[config.mk]
export PLATFORM = asap7
export DESIGN_NAME = apb_gpio_slave_flat
export DESIGN_NICKNAME = d
export VERILOG_FILES = /design/src/rtl/apb_gpio_if.sv /design/src/rtl/apb_gpio_slave.sv /design/src/flat_wrapper.sv
export SDC_FILE = /design/constraint.sdc
export NUM_CORES = 1
export LEC_CHECK = 0
export BUFFER_PORTS_ARGS = -buffer_cell BUFx2_ASAP7_75t_R
export CORE_UTILIZATION = 45
export CORNER = BC
export CTS_CLUSTER_SIZE = 25
export DETAILED_ROUTE_END_ITERATION = 8
export GPL_ROUTABILITY_DRIVEN = 0
export PLACE_DENSITY = 0.78
export SETUP_SLACK_MARGIN = 30.0
export SYNTH_ARGS = -nofsm -noshare
export SYNTH_HDL_FRONTEND = slang
export SYNTH_SLANG_ARGS = --single-unit
[constraint.sdc]
# times in ps, capacitances in fF
create_clock -name PCLK -period 200 [get_ports PCLK]
set_input_delay 0 -clock PCLK [delete_from_list [all_inputs] [get_ports PCLK]]
set_output_delay 0 -clock PCLK [all_outputs]
set_load 3 [all_outputs]
[src/rtl/apb_gpio_if.sv]
// APB3 bus bundle between the AHB-to-APB bridge (master) and a GPIO slave.
// The master drives the select, address, control and write data; the slave returns PRDATA, PREADY and PSLVERR.
interface apb_gpio_if;
  logic [15:0] PSEL;
  logic [31:0] PADDR;
  logic        PENABLE;
  logic        PWRITE;
  logic [31:0] PWDATA;
  logic [31:0] PRDATA;
  logic        PREADY;
  logic        PSLVERR;

  modport master (
    output PSEL, PADDR, PENABLE, PWRITE, PWDATA,
    input  PRDATA, PREADY, PSLVERR
  );

  modport slave (
    input  PSEL, PADDR, PENABLE, PWRITE, PWDATA,
    output PRDATA, PREADY, PSLVERR
  );
endinterface

[src/rtl/apb_gpio_slave.sv]
// APB3 GPIO slave. It has programmable wait states, synchronised inputs and per-bit edge/level interrupts.
// Define APB_GPIO_OE_EN to add the RW output-enable register at 0x14. Without it, GPIO_OE is tied to all ones.
module apb_gpio_slave #(
  parameter int IO_NUM      = 8,
  parameter int WAIT_STATES = 0,
  parameter int PSEL_BIT    = 1
) (
  input  logic              PCLK,
  input  logic              PRESET,
  apb_gpio_if.slave         apb,
  input  logic [IO_NUM-1:0] GPIO_IN,
  output logic [IO_NUM-1:0] GPIO_OUT,
  output logic [IO_NUM-1:0] GPIO_OE,
  output logic              INT
);

  localparam logic [2:0] WS           = 3'(WAIT_STATES);
  localparam logic [7:0] OFF_DATA_OUT = 8'h00;
  localparam logic [7:0] OFF_DATA_IN  = 8'h04;
  localparam logic [7:0] OFF_INT_EN   = 8'h08;
  localparam logic [7:0] OFF_INT_TYPE = 8'h0C;
  localparam logic [7:0] OFF_INT_STAT = 8'h10;
`ifdef APB_GPIO_OE_EN
  localparam logic [7:0] OFF_OE       = 8'h14;
`endif

  typedef enum logic {IDLE, ACCESS} state_t;

  state_t            state, state_nxt;
  logic [2:0]        cnt, cnt_nxt;
  logic              sel, ready, complete, addr_err, wr_en;
  logic [7:0]        off;
  logic [31:0]       rd_data;
  logic [IO_NUM-1:0] data_out, int_en, int_type, int_stat;
  logic [IO_NUM-1:0] sync1, sync2, prev, int_set, w1c;
  logic              int_q;
  logic              unused_bits;

  assign sel = apb.PSEL[PSEL_BIT];
  assign off = apb.PADDR[7:0];

  // Only PSEL[PSEL_BIT], PADDR[7:0] and PWDATA[IO_NUM-1:0] matter. The rest is folded here.
  assign unused_bits = ^{apb.PSEL, apb.PADDR, apb.PWDATA};

  // Transfer FSM: next state, wait counter and ready.
  always_comb begin
    // NOTE: every output of this block gets a default first, so no path can infer a latch.
    state_nxt = state;
    cnt_nxt   = cnt;
    ready     = 1'b0;
    case (state)
      IDLE: begin
        if (sel && !apb.PENABLE) begin
          state_nxt = ACCESS;
          cnt_nxt   = '0;
        end
      end
      ACCESS: begin
        if (!sel) begin
          state_nxt = IDLE;
        end else if (!apb.PENABLE) begin
          cnt_nxt = '0;  // a fresh setup phase restarts the wait count
        end else if (cnt == WS) begin
          ready     = 1'b1;
          state_nxt = IDLE;
        end else begin
          cnt_nxt = cnt + 3'd1;
        end
      end
      default: state_nxt = IDLE;
    endcase
  end

  // A transfer that coincides with reset is abandoned rather than completed.
  assign complete = ready & ~PRESET;
  assign wr_en    = complete & apb.PWRITE & ~addr_err;

  // Address decode and read mux. Read data is zero-extended to 32 bits.
  always_comb begin
    addr_err = 1'b0;
    rd_data  = '0;
    case (off)
      OFF_DATA_OUT: rd_data[IO_NUM-1:0] = data_out;
      OFF_DATA_IN:  rd_data[IO_NUM-1:0] = sync2;
      OFF_INT_EN:   rd_data[IO_NUM-1:0] = int_en;
      OFF_INT_TYPE: rd_data[IO_NUM-1:0] = int_type;
      OFF_INT_STAT: rd_data[IO_NUM-1:0] = int_stat;
`ifdef APB_GPIO_OE_EN
      OFF_OE:       rd_data[IO_NUM-1:0] = GPIO_OE;
`endif
      default:      addr_err = 1'b1;
    endcase
  end

  assign apb.PREADY  = complete;
  assign apb.PSLVERR = complete & addr_err;
  assign apb.PRDATA  = (complete && !apb.PWRITE && !addr_err) ? rd_data : '0;

  assign w1c     = (wr_en && off == OFF_INT_STAT) ? apb.PWDATA[IO_NUM-1:0] : '0;
  assign int_set = int_en & ((int_type & sync2 & ~prev) | (~int_type & sync2));

  always_ff @(posedge PCLK) begin
    // NOTE: all state uses non-blocking assignment. Every flop then samples pre-edge values, like hardware does.
    if (PRESET) begin
      state <= IDLE;
      cnt   <= '0;
    end else begin
      state <= state_nxt;
      cnt   <= cnt_nxt;
    end
  end

  always_ff @(posedge PCLK) begin
    if (PRESET) begin
      data_out <= '0;
      int_en   <= '0;
      int_type <= '0;
      int_stat <= '0;
      sync1    <= '0;
      sync2    <= '0;
      prev     <= '0;
      int_q    <= 1'b0;
    end else begin
      sync1    <= GPIO_IN;
      sync2    <= sync1;
      prev     <= sync2;
      // A new event outranks a write-1-to-clear on the same edge.
      int_stat <= (int_stat & ~w1c) | int_set;
      int_q    <= |int_stat;
      if (wr_en) begin
        case (off)
          OFF_DATA_OUT: data_out <= apb.PWDATA[IO_NUM-1:0];
          OFF_INT_EN:   int_en   <= apb.PWDATA[IO_NUM-1:0];
          OFF_INT_TYPE: int_type <= apb.PWDATA[IO_NUM-1:0];
          default: ;
        endcase
      end
    end
  end

`ifdef APB_GPIO_OE_EN
  logic [IO_NUM-1:0] oe;

  always_ff @(posedge PCLK) begin
    if (PRESET) begin
      oe <= '0;
    end else if (wr_en && off == OFF_OE) begin
      oe <= apb.PWDATA[IO_NUM-1:0];
    end
  end

  assign GPIO_OE = oe;
`else
  assign GPIO_OE = '1;
`endif

  assign GPIO_OUT = data_out;
  assign INT      = int_q;

endmodule

[src/flat_wrapper.sv]
// flat-port wrapper written by rule: the top's interface ports become plain ports
module apb_gpio_slave_flat 
#(
  parameter int IO_NUM      = 8,
  parameter int WAIT_STATES = 0,
  parameter int PSEL_BIT    = 1
)
  (PCLK, PRESET, GPIO_IN, GPIO_OUT, GPIO_OE, INT, apb_PSEL, apb_PADDR, apb_PENABLE, apb_PWRITE, apb_PWDATA, apb_PRDATA, apb_PREADY, apb_PSLVERR);
  apb_gpio_if apb_i ();
  input  logic PCLK;
  input  logic PRESET;
  input  logic [IO_NUM-1:0] GPIO_IN;
  output logic [IO_NUM-1:0] GPIO_OUT;
  output logic [IO_NUM-1:0] GPIO_OE;
  output logic INT;
  input wire logic [$bits(apb_i.PSEL)-1:0] apb_PSEL;
  input wire logic [$bits(apb_i.PADDR)-1:0] apb_PADDR;
  input wire logic [$bits(apb_i.PENABLE)-1:0] apb_PENABLE;
  input wire logic [$bits(apb_i.PWRITE)-1:0] apb_PWRITE;
  input wire logic [$bits(apb_i.PWDATA)-1:0] apb_PWDATA;
  output wire logic [$bits(apb_i.PRDATA)-1:0] apb_PRDATA;
  output wire logic [$bits(apb_i.PREADY)-1:0] apb_PREADY;
  output wire logic [$bits(apb_i.PSLVERR)-1:0] apb_PSLVERR;
  assign apb_i.PSEL = apb_PSEL;
  assign apb_i.PADDR = apb_PADDR;
  assign apb_i.PENABLE = apb_PENABLE;
  assign apb_i.PWRITE = apb_PWRITE;
  assign apb_i.PWDATA = apb_PWDATA;
  assign apb_PRDATA = apb_i.PRDATA;
  assign apb_PREADY = apb_i.PREADY;
  assign apb_PSLVERR = apb_i.PSLVERR;
  apb_gpio_slave #(.IO_NUM(IO_NUM), .WAIT_STATES(WAIT_STATES), .PSEL_BIT(PSEL_BIT)) u_core (.PCLK(PCLK), .PRESET(PRESET), .apb(apb_i), .GPIO_IN(GPIO_IN), .GPIO_OUT(GPIO_OUT), .GPIO_OE(GPIO_OE), .INT(INT));
endmodule
==> metrics, run 1 <==
status=complete, but fails checks; failing checks=negative setup slack; top cells by area, synth=DFFHQNx1, NOR2x1, BUFx2, OA21x2, NAND2x1; Fill cells=524; via count=3773; post-DP HPWL=just over 700 um; Chip Width=12.2 um; Synth top area share=between 30% and 40%; worst-skew pair later-pin latency=~47 ps; pin count of the biggest net entering global routing=59; DRC viols=0; M3 Wirelength=541 um; die height=12.2 um; Global Route Usage Sum=between 8 and 9%; Initial Util=46.0%; cell row count=37; Post-Synthesis Cells=378; share of cells above drive strength 1=roughly 45%; CTS tree=built; layout net count=between 500 and 600; utilization after layout=60.4%; Slew Viols, Final=0; most frequent cells in the layout=BUFx2, NOR2x1, DFFHQNx1; minimum clock period=213 ps; Antenna Nets Post-Route=0; final setup vio count=32; first-pass GRT wire length=between 1500 and 2000 um; WL/cell=1.86 um; setup ws final=-12.8 ps; synthesized area per cell=roughly 0.12 um2; worst hold path class=in2reg; final WL=1090 um; diodes inserted=0; Max Freq=4700 MHz; Core ar.=101 um2; Die ar.=148 um2; Max Buffers Root-to-Sink=2; Data arrival, critical path=around 210 ps; DR WL M4=approximately 130 um; Final Cycle Share=106%; Num CTS Buffers=9; power after layout=1.12 mW; commonest non-fill, non-tap cell in the layout=BUFx2; Hold Fails Final Rpt=0; Setup WS pre-CTS=6.74 ps; RSZ-0062 raised after global routing=yes; Pleak=40.7 nW; IO buf count=47; maximum VDD drop=7350 uV; crit path max fanout=8; Syn Std Cell Area=46.4 um2; leading area contributor after synthesis=DFFHQNx1; synth-to-layout area growth=31.4%; Initial DRT Pass Iterations=3; Setup crit start kind=register; WL M2=376 um; post-synth cell types=31; Required @ worst endpoint=around 200 ps; critical path type=reg2out; MaxCap Viol Count=0; vias in the first global route=3635; H-tree depth=3; Root Driver=BUFx2; initial detailed-routing violation count=65; I/O pin total=between 100 and 150; Slew Limit Headroom=about 68%; power per cell area=18300 mW/mm2; Setup TNS=-185 ps; Worst Setup End Kind=output pin; Clock Skew=3.49 ps; synthesis warning total=1; Least-Margin Pin Slew=approximately 100 ps; sequential area share after synthesis=38.4%; Async SR Flop Fraction=0%; grt ovf=0; #FFs+latches synth=just over 60; Reg clk slew, reported paths=25 ps; DR vias/cell=6.47; Post-synth top flop=DFFHQNx1; clk sinks=61
## Yosys cell counts (3+ instances only)
master / count
NAND2x1: 23
OR4x1: 11
AND2x2: 18
INVx1: 19
OR2x2: 9
AND4x1: 18
OR5x1: 4
AND5x1: 12
OA21x2: 27
NOR2x1: 67
BUFx2: 44
BUFx6f: 3
DFFHQNx1: 61
AO32x1: 7
AO21x2: 12
AO21x1: 16
OAI21x1: 8
## per-layer routing
metal	track usage [%]	up-vias	share of wire, %
M2	19.4	1954	35
M3	18.5	279	50
M4	3.06	50	12
M7	0	-	0
M5	2.61	0	3.8
M6	0	0	0
M1	-	1490	-
## per-stage QoR
stage | instance area, um2 | cells | hold slack [ps]
floorplan | 48.3 | 408 | -0.538
finish | 60.9 | 583 | 2.72
global route | 60.9 | 583 | 1.97
detailed placement | 51.4 | 495 | 13.9
global placement | 51.4 | 495 | 13.7
CTS | 59.9 | 579 | 2.62
## area by class of cell
type | instances | area [um2] | share of cell area [%]
multi-input cells | 244 | 24.2 | 39.8
flip-flops and latches | 61 | 17.8 | 29.2
repair buffers | 135 | 11.7 | 19.2
clock buffers | 13 | 2.41 | 3.95
well taps | 74 | 2.16 | 3.54
tie cells | 32 | 1.40 | 2.30
inverters | 21 | 0.991 | 1.63
clock inverters | 3 | 0.262 | 0.431
## cells by family after synthesis
family | share of synthesized area, %
buffers and inverters | 10.6
DFF | 38.4
AOI/OAI and AO/OA | 16.4
other | 0.189
and+or+nand+nor | 34.4
## registers in the layout, indices dropped and copies added, names as in the netlist, 3 cells and up
signal / cells
u_core.cnt: 3
u_core.prev: 8
u_core.int_en: 8
u_core.sync2: 8
u_core.sync1: 8
u_core.int_type: 8
u_core.GPIO_OUT: 8
u_core.int_stat: 8
## where the power goes
| part | leakage, nW | switching, mW | internal [mW] |
|---|---|---|---|
| Combinational | 28.3 | 0.0675 | 0.0497 |
| Sequential | 9.99 | 0.00519 | 0.463 |
| Clock | 2.41 | 0.197 | 0.335 |
## path summary, 6_finish.rpt
kind,slack [ps],cells after the start,to,start
worst max-delay path,-13,6,apb_PRDATA[1],u_core.cnt[1]
worst min-delay path,3,4,u_core.prev[0],PRESET
worst max register to register,-10,9,u_core.int_type[2],u_core.cnt[1]
worst min register to register,32,1,u_core.sync2[1],u_core.sync1[1]
## critical path, cell delays in order (launching register included)
cell and delay (ps):
DFFHQNx1 46, NAND3x1 11, OR5x2 40, INVx4 8
AND3x4 26, OA21x2 19, BUFx6f 13
## timing repair
| item | 4_1_cts | 5_1_grt |
|---|---|---|
| setup buffers | 2 | 3 |
| pin swaps | 4 | 1 |
| hold endpoints to repair | 58 | 0 |
| hold buffers | 66 | 0 |
| gates cloned | 0 | 1 |
| setup endpoints to repair | 42 | 42 |
| gates resized for setup | 21 | 11 |
(Power assumes the default switching activity.)
==> inputs of run 2 (changes only) <==
CELL_PAD_IN_SITES_DETAIL_PLACEMENT = 1   (was not set)
CELL_PAD_IN_SITES_GLOBAL_PLACEMENT = 1   (was not set)
CORE_UTILIZATION = 34   (was 45)
PLACE_DENSITY = not set   (was 0.78)
PLACE_DENSITY_LB_ADDON = 0.1   (was not set)
==> run 2 against run 1 <==
The flow still finishes with violations (negative setup slack). Flip-flop and latch count is the same. First-iteration DRC count shrank 38%. Sequential power is essentially flat. Maximum frequency shrank 0.46%. Clock power is essentially flat. Largest power group unchanged. Wire length grew 15%. Critical path type unchanged. Worst hold slack lost 1.1 ps. Register-to-register slack gained 6 ps. Combinational power is essentially flat.
==> metrics, run 2 (synthesis results as in run 1) <==
reg-to-reg slack, setup=-4 ps; via count=3674; Core ar.=132 um2; maximum VDD drop=between 6000 and 7000 uV; Max Buffers Root-to-Sink=2; Slew Limit Headroom=64.2%; utilization after layout=47.5%; failing checks=negative setup slack; crit path max fanout=8; diodes inserted=0; power per cell area=17900 mW/mm2; Slew Viols, Final=0; M3 Wirelength=613 um; final setup vio count=29; placed instance area=51.5 um2; power after layout=1.12 mW; Top Layer Used=M5; Data arrival, critical path=214 ps; DR WL M4=84 um; status=complete, but fails checks; Worst Setup End Kind=output pin; DR vias/cell=6.19; Root Driver=BUFx4; DRC viols=0; Placed Cells=503; Post-Layout Cell Count=594; Initial DRT Pass Iterations=4; final design instance area without fill=62.6 um2; Hold Fails Final Rpt=0; setup ws final=-13.8 ps; WL/cell=2.11 um; final WL=1250 um; worst hold path class=in2reg; minimum clock period=around 210 ps; Least-Margin Pin Slew=roughly 110 ps; MaxCap Viol Count=0; grt ovf=0; Reg area=between 15 and 20 um2; Required @ worst endpoint=200 ps; Die ar.=roughly 190 um2; commonest non-fill, non-tap cell in the layout=BUFx2; share of cells above drive strength 1=46.1%; Max Freq=between 4000 and 5000 MHz; first-pass GRT wire length=approximately 1900 um; I/O pin total=143; Pleak=between 40 and 50 nW; WL M2=507 um; cell row count=42; Antenna Nets Post-Route=0; post-DP HPWL=838 um; RSZ-0062 raised after global routing=yes; CTS tree=built; Final Cycle Share=107%; die height=13.7 um; Global Route Usage Sum=8.39%; synth-to-layout area growth=34.9%; Clock Skew=~3.5 ps; layout net count=597; pin count of the biggest net entering global routing=38; Chip Width=~14 um; area occupied by multi-input gates=25.2 um2; Initial Util=roughly a third; initial detailed-routing violation count=40; critical path type=reg2out; clk sinks=61; Reg clk slew, reported paths=19 ps; most frequent cells in the layout=BUFx2, NOR2x1, DFFHQNx1; worst-skew pair later-pin latency=between 40 and 50 ps; vias in the first global route=3773; Fill cells=just over 900; Setup crit start kind=register; IO buf count=47; H-tree depth=3; Num CTS Buffers=9
[run 2: cell count changes in the layout (fill, tap and decap cells not counted), sizes merged]
cell,previous run,this run
BUF,148,149
CKINVDC,0,1
INV,24,23
[run 2: repair_timing]
| action | 4_1_cts | 5_1_grt |
|---|---|---|
| hold endpoints to repair | 40 | 0 |
| pin swaps | 3 | 1 |
| hold buffers | 65 | 0 |
| cloned | 0 | 1 |
| gates resized for setup | 36 | 9 |
| setup endpoints to repair | 42 | 42 |
| setup buffers | 8 | 1 |
[run 2: where the power goes]
group          internal, mW  switching (mW)  total [mW]
Sequential            0.464         0.00547       0.469
Combinational        0.0500          0.0694       0.119
Clock                 0.329           0.200       0.530
Total                 0.843           0.275        1.12
[run 2: cell type report]
| type | count | share of cell area, % |
|---|---|---|
| inverters | 21 | 1.56 |
| clock buffers | 13 | 3.75 |
| flip-flops and latches | 61 | 28.4 |
| multi-input cells | 244 | 40.2 |
| well taps | 84 | 3.92 |
| repair buffers | 136 | 19.1 |
| clock inverters | 3 | 0.792 |
| tie cells | 32 | 2.24 |
[run 2: path summary, 6_finish.rpt]
path                              to            start  depth (start not counted)
setup / recovery       apb_PRDATA[3]    u_core.cnt[1]                          6
hold / removal        u_core.prev[0]           PRESET                          4
setup reg to reg  u_core.int_type[7]    u_core.cnt[1]                          6
hold reg to reg      u_core.sync2[3]  u_core.sync1[3]                          1
[run 2: layer usage]
layer  track usage, %  vias to the layer above
M1                  -                     1492
M2               17.7                     1981
M3               17.8                      152
M4               2.66                       49
M5               2.57                        0
M6                  0                        0
M7                  0                        -
[run 2: metrics by stage]
stage	TNS [ps]	hold slack (ps)	setup slack [ps]
2_1_floorplan	0	-0.538	13.4
3_3_place_gp	0	13.7	4.18
3_5_place_dp	0	13.9	3.45
4_1_cts	-130	0.557	-13.9
5_1_grt	-320	1.58	-20.7
6_report	-156	1.66	-13.8
[run 2: worst max-delay path, cell delays in order, from the launching register on]
cell and delay [ps]:
DFFHQNx1 44, NAND3x1 11, OR5x2 40, INVx3 9
AND3x4 27, OA21x2 20, BUFx6f 13
==> inputs of run 3 (changes only) <==
CELL_PAD_IN_SITES_DETAIL_PLACEMENT = 0   (was 1)
SETUP_SLACK_MARGIN = 15.0   (was 30.0)
==> run 3 against run 2 <==
The flow still finishes with violations (negative setup slack). First-iteration DRC count up 93%. Setup slack worse by 8.3 ps. Maximum frequency down 3.7%. Clock power down 23%. Critical path type unchanged.
==> metrics, run 3 (synthesis results as in run 1) <==
Die ar.=187 um2; first-pass GRT wire length=between 1500 and 2000 um; initial detailed-routing violation count=77; power after layout=around 1 mW; Antenna Nets Post-Route=0; P_sw=0.283 mW; Slew Viols, Final=0; grt ovf=0; Chip Width=between 10 and 15 um; final setup vio count=10; Flop pwr share=a little under half; Reg clk slew, reported paths=18 ps; RSZ-0062 raised after global routing=yes; Largest delay share family, worst path=simple AND/OR/NAND/NOR gates; H-tree depth=3; Pleak=38.7 nW; DR vias/cell=6.24; via count=3700; Setup crit start kind=register; diodes inserted=0; share of cells above drive strength 1=44.6%; I/O pin total=~140; synth-to-layout area growth=29.3%; sw frac=28.4%; CTS tree=built; Max Freq=about 4500 MHz; Final Cycle Share=111%; Clock Skew=between 2 and 3 ps; pin count of the biggest net entering global routing=37; Slew Limit Headroom=67.9%; post-DP HPWL=814 um; Placed Cells=between 500 and 600; failing checks=negative setup slack; crit-path max cell delay=44 ps; Worst Setup End Kind=output pin; Critical Path Slowest Stage Cell=DFFHQNx1; CP Cell Sequence=NAND3x1 > OR5x2 > INVx3 > AND3x1 > BUFx3 > OA21x2 > BUFx6f; die height=between 10 and 15 um; Core ar.=132 um2; critical path type=reg2out; cell row count=42; layout net count=596; Root Driver=BUFx4; Least-Margin Pin Slew=103 ps; clock share of power=41.2%; Comb power frac=11.6%; final design instance area without fill=approximately 60 um2; utilization after layout=45.5%; worst hold path class=in2reg; placed instance area=51.8 um2; Int Pwr=around 0.7 mW; Data arrival, critical path=between 200 and 250 ps; Post-Layout Cell Count=593; vias in the first global route=3590; clk sinks=61; status=complete, but fails checks; crit path max fanout=4; worst-skew pair later-pin latency=47 ps; WP buf/inv=3; Required @ worst endpoint=200 ps; Num CTS Buffers=9; Global Route Usage Sum=under 10%; DRC viols=0; commonest non-fill, non-tap cell in the layout=BUFx2; Max Buffers Root-to-Sink=2; Setup TNS=-171 ps; setup ws final=-22.1 ps; maximum VDD drop=4830 uV; Initial DRT Pass Iterations=3; most frequent cells in the layout=BUFx2, NOR2x1, DFFHQNx1; WL/cell=1.98 um; minimum clock period=222 ps; power per cell area=16600 mW/mm2; Initial Util=35.2%; IO buf count=47; MaxCap Viol Count=0; final WL=~1200 um; Hold Fails Final Rpt=0
## run 3: power by group through the flow
stage | clock (mW) | combinational (mW) | sequential [mW]
floorplan | 0 | 0.0800 | 0.486
global placement | 0 | 0.0909 | 0.486
detailed placement | 0 | 0.0910 | 0.486
CTS | 0.418 | 0.115 | 0.469
global route | 0.432 | 0.121 | 0.469
finish | 0.409 | 0.115 | 0.469
## run 3: worst paths after layout
path / slack, ps / depth (start not counted) / start / to
min reg2reg: 33 / 1 / u_core.sync1[7] / u_core.sync2[7]
max reg2reg: -2 / 6 / u_core.cnt[0] / u_core.int_type[5]
max: -22 / 7 / u_core.cnt[0] / apb_PRDATA[5]
min: 1 / 4 / PRESET / u_core.prev[1]
## run 3: layer usage
metal	vias to the layer above	wire [um]	GRT usage, %
M1	1490	-	-
M2	1966	483	17.8
M3	186	545	15.7
M4	58	87	2.35
M5	0	59	3.55
M6	0	0	0
M7	-	0	0
## run 3: cell type report
cell class / count / area (um2)
fillers: 752 / 71.7
tie cells: 32 / 1.40
clock inverters: 6 / 0.846
flip-flops and latches: 61 / 17.8
multi-input cells: 244 / 24.1
clock buffers: 10 / 1.36
inverters: 21 / 0.977
well taps: 84 / 2.45
repair buffers: 135 / 11.0
## run 3: worst min-delay path, cell delays in order
cell and delay (ps):
BUFx2 10, BUFx2 14, BUFx3 25, NOR2x1 10
## run 3: repair_timing
action | in CTS | in global routing
endpoints found under the hold margin | 48 | 0
resized for setup | 22 | 2
setup buffers | 3 | 2
setup endpoints to repair | 25 | 33
pin swaps | 6 | 16
hold buffers | 64 | 0
## run 3: metrics by stage
step	setup slack (ps)	hold WS [ps]
6_report	-22.1	1.21
5_1_grt	-29.9	0.0165
4_1_cts	-23.8	0.659
3_5_place_dp	5.13	13.8
3_3_place_gp	3.12	13.8
2_1_floorplan	13.4	-0.538
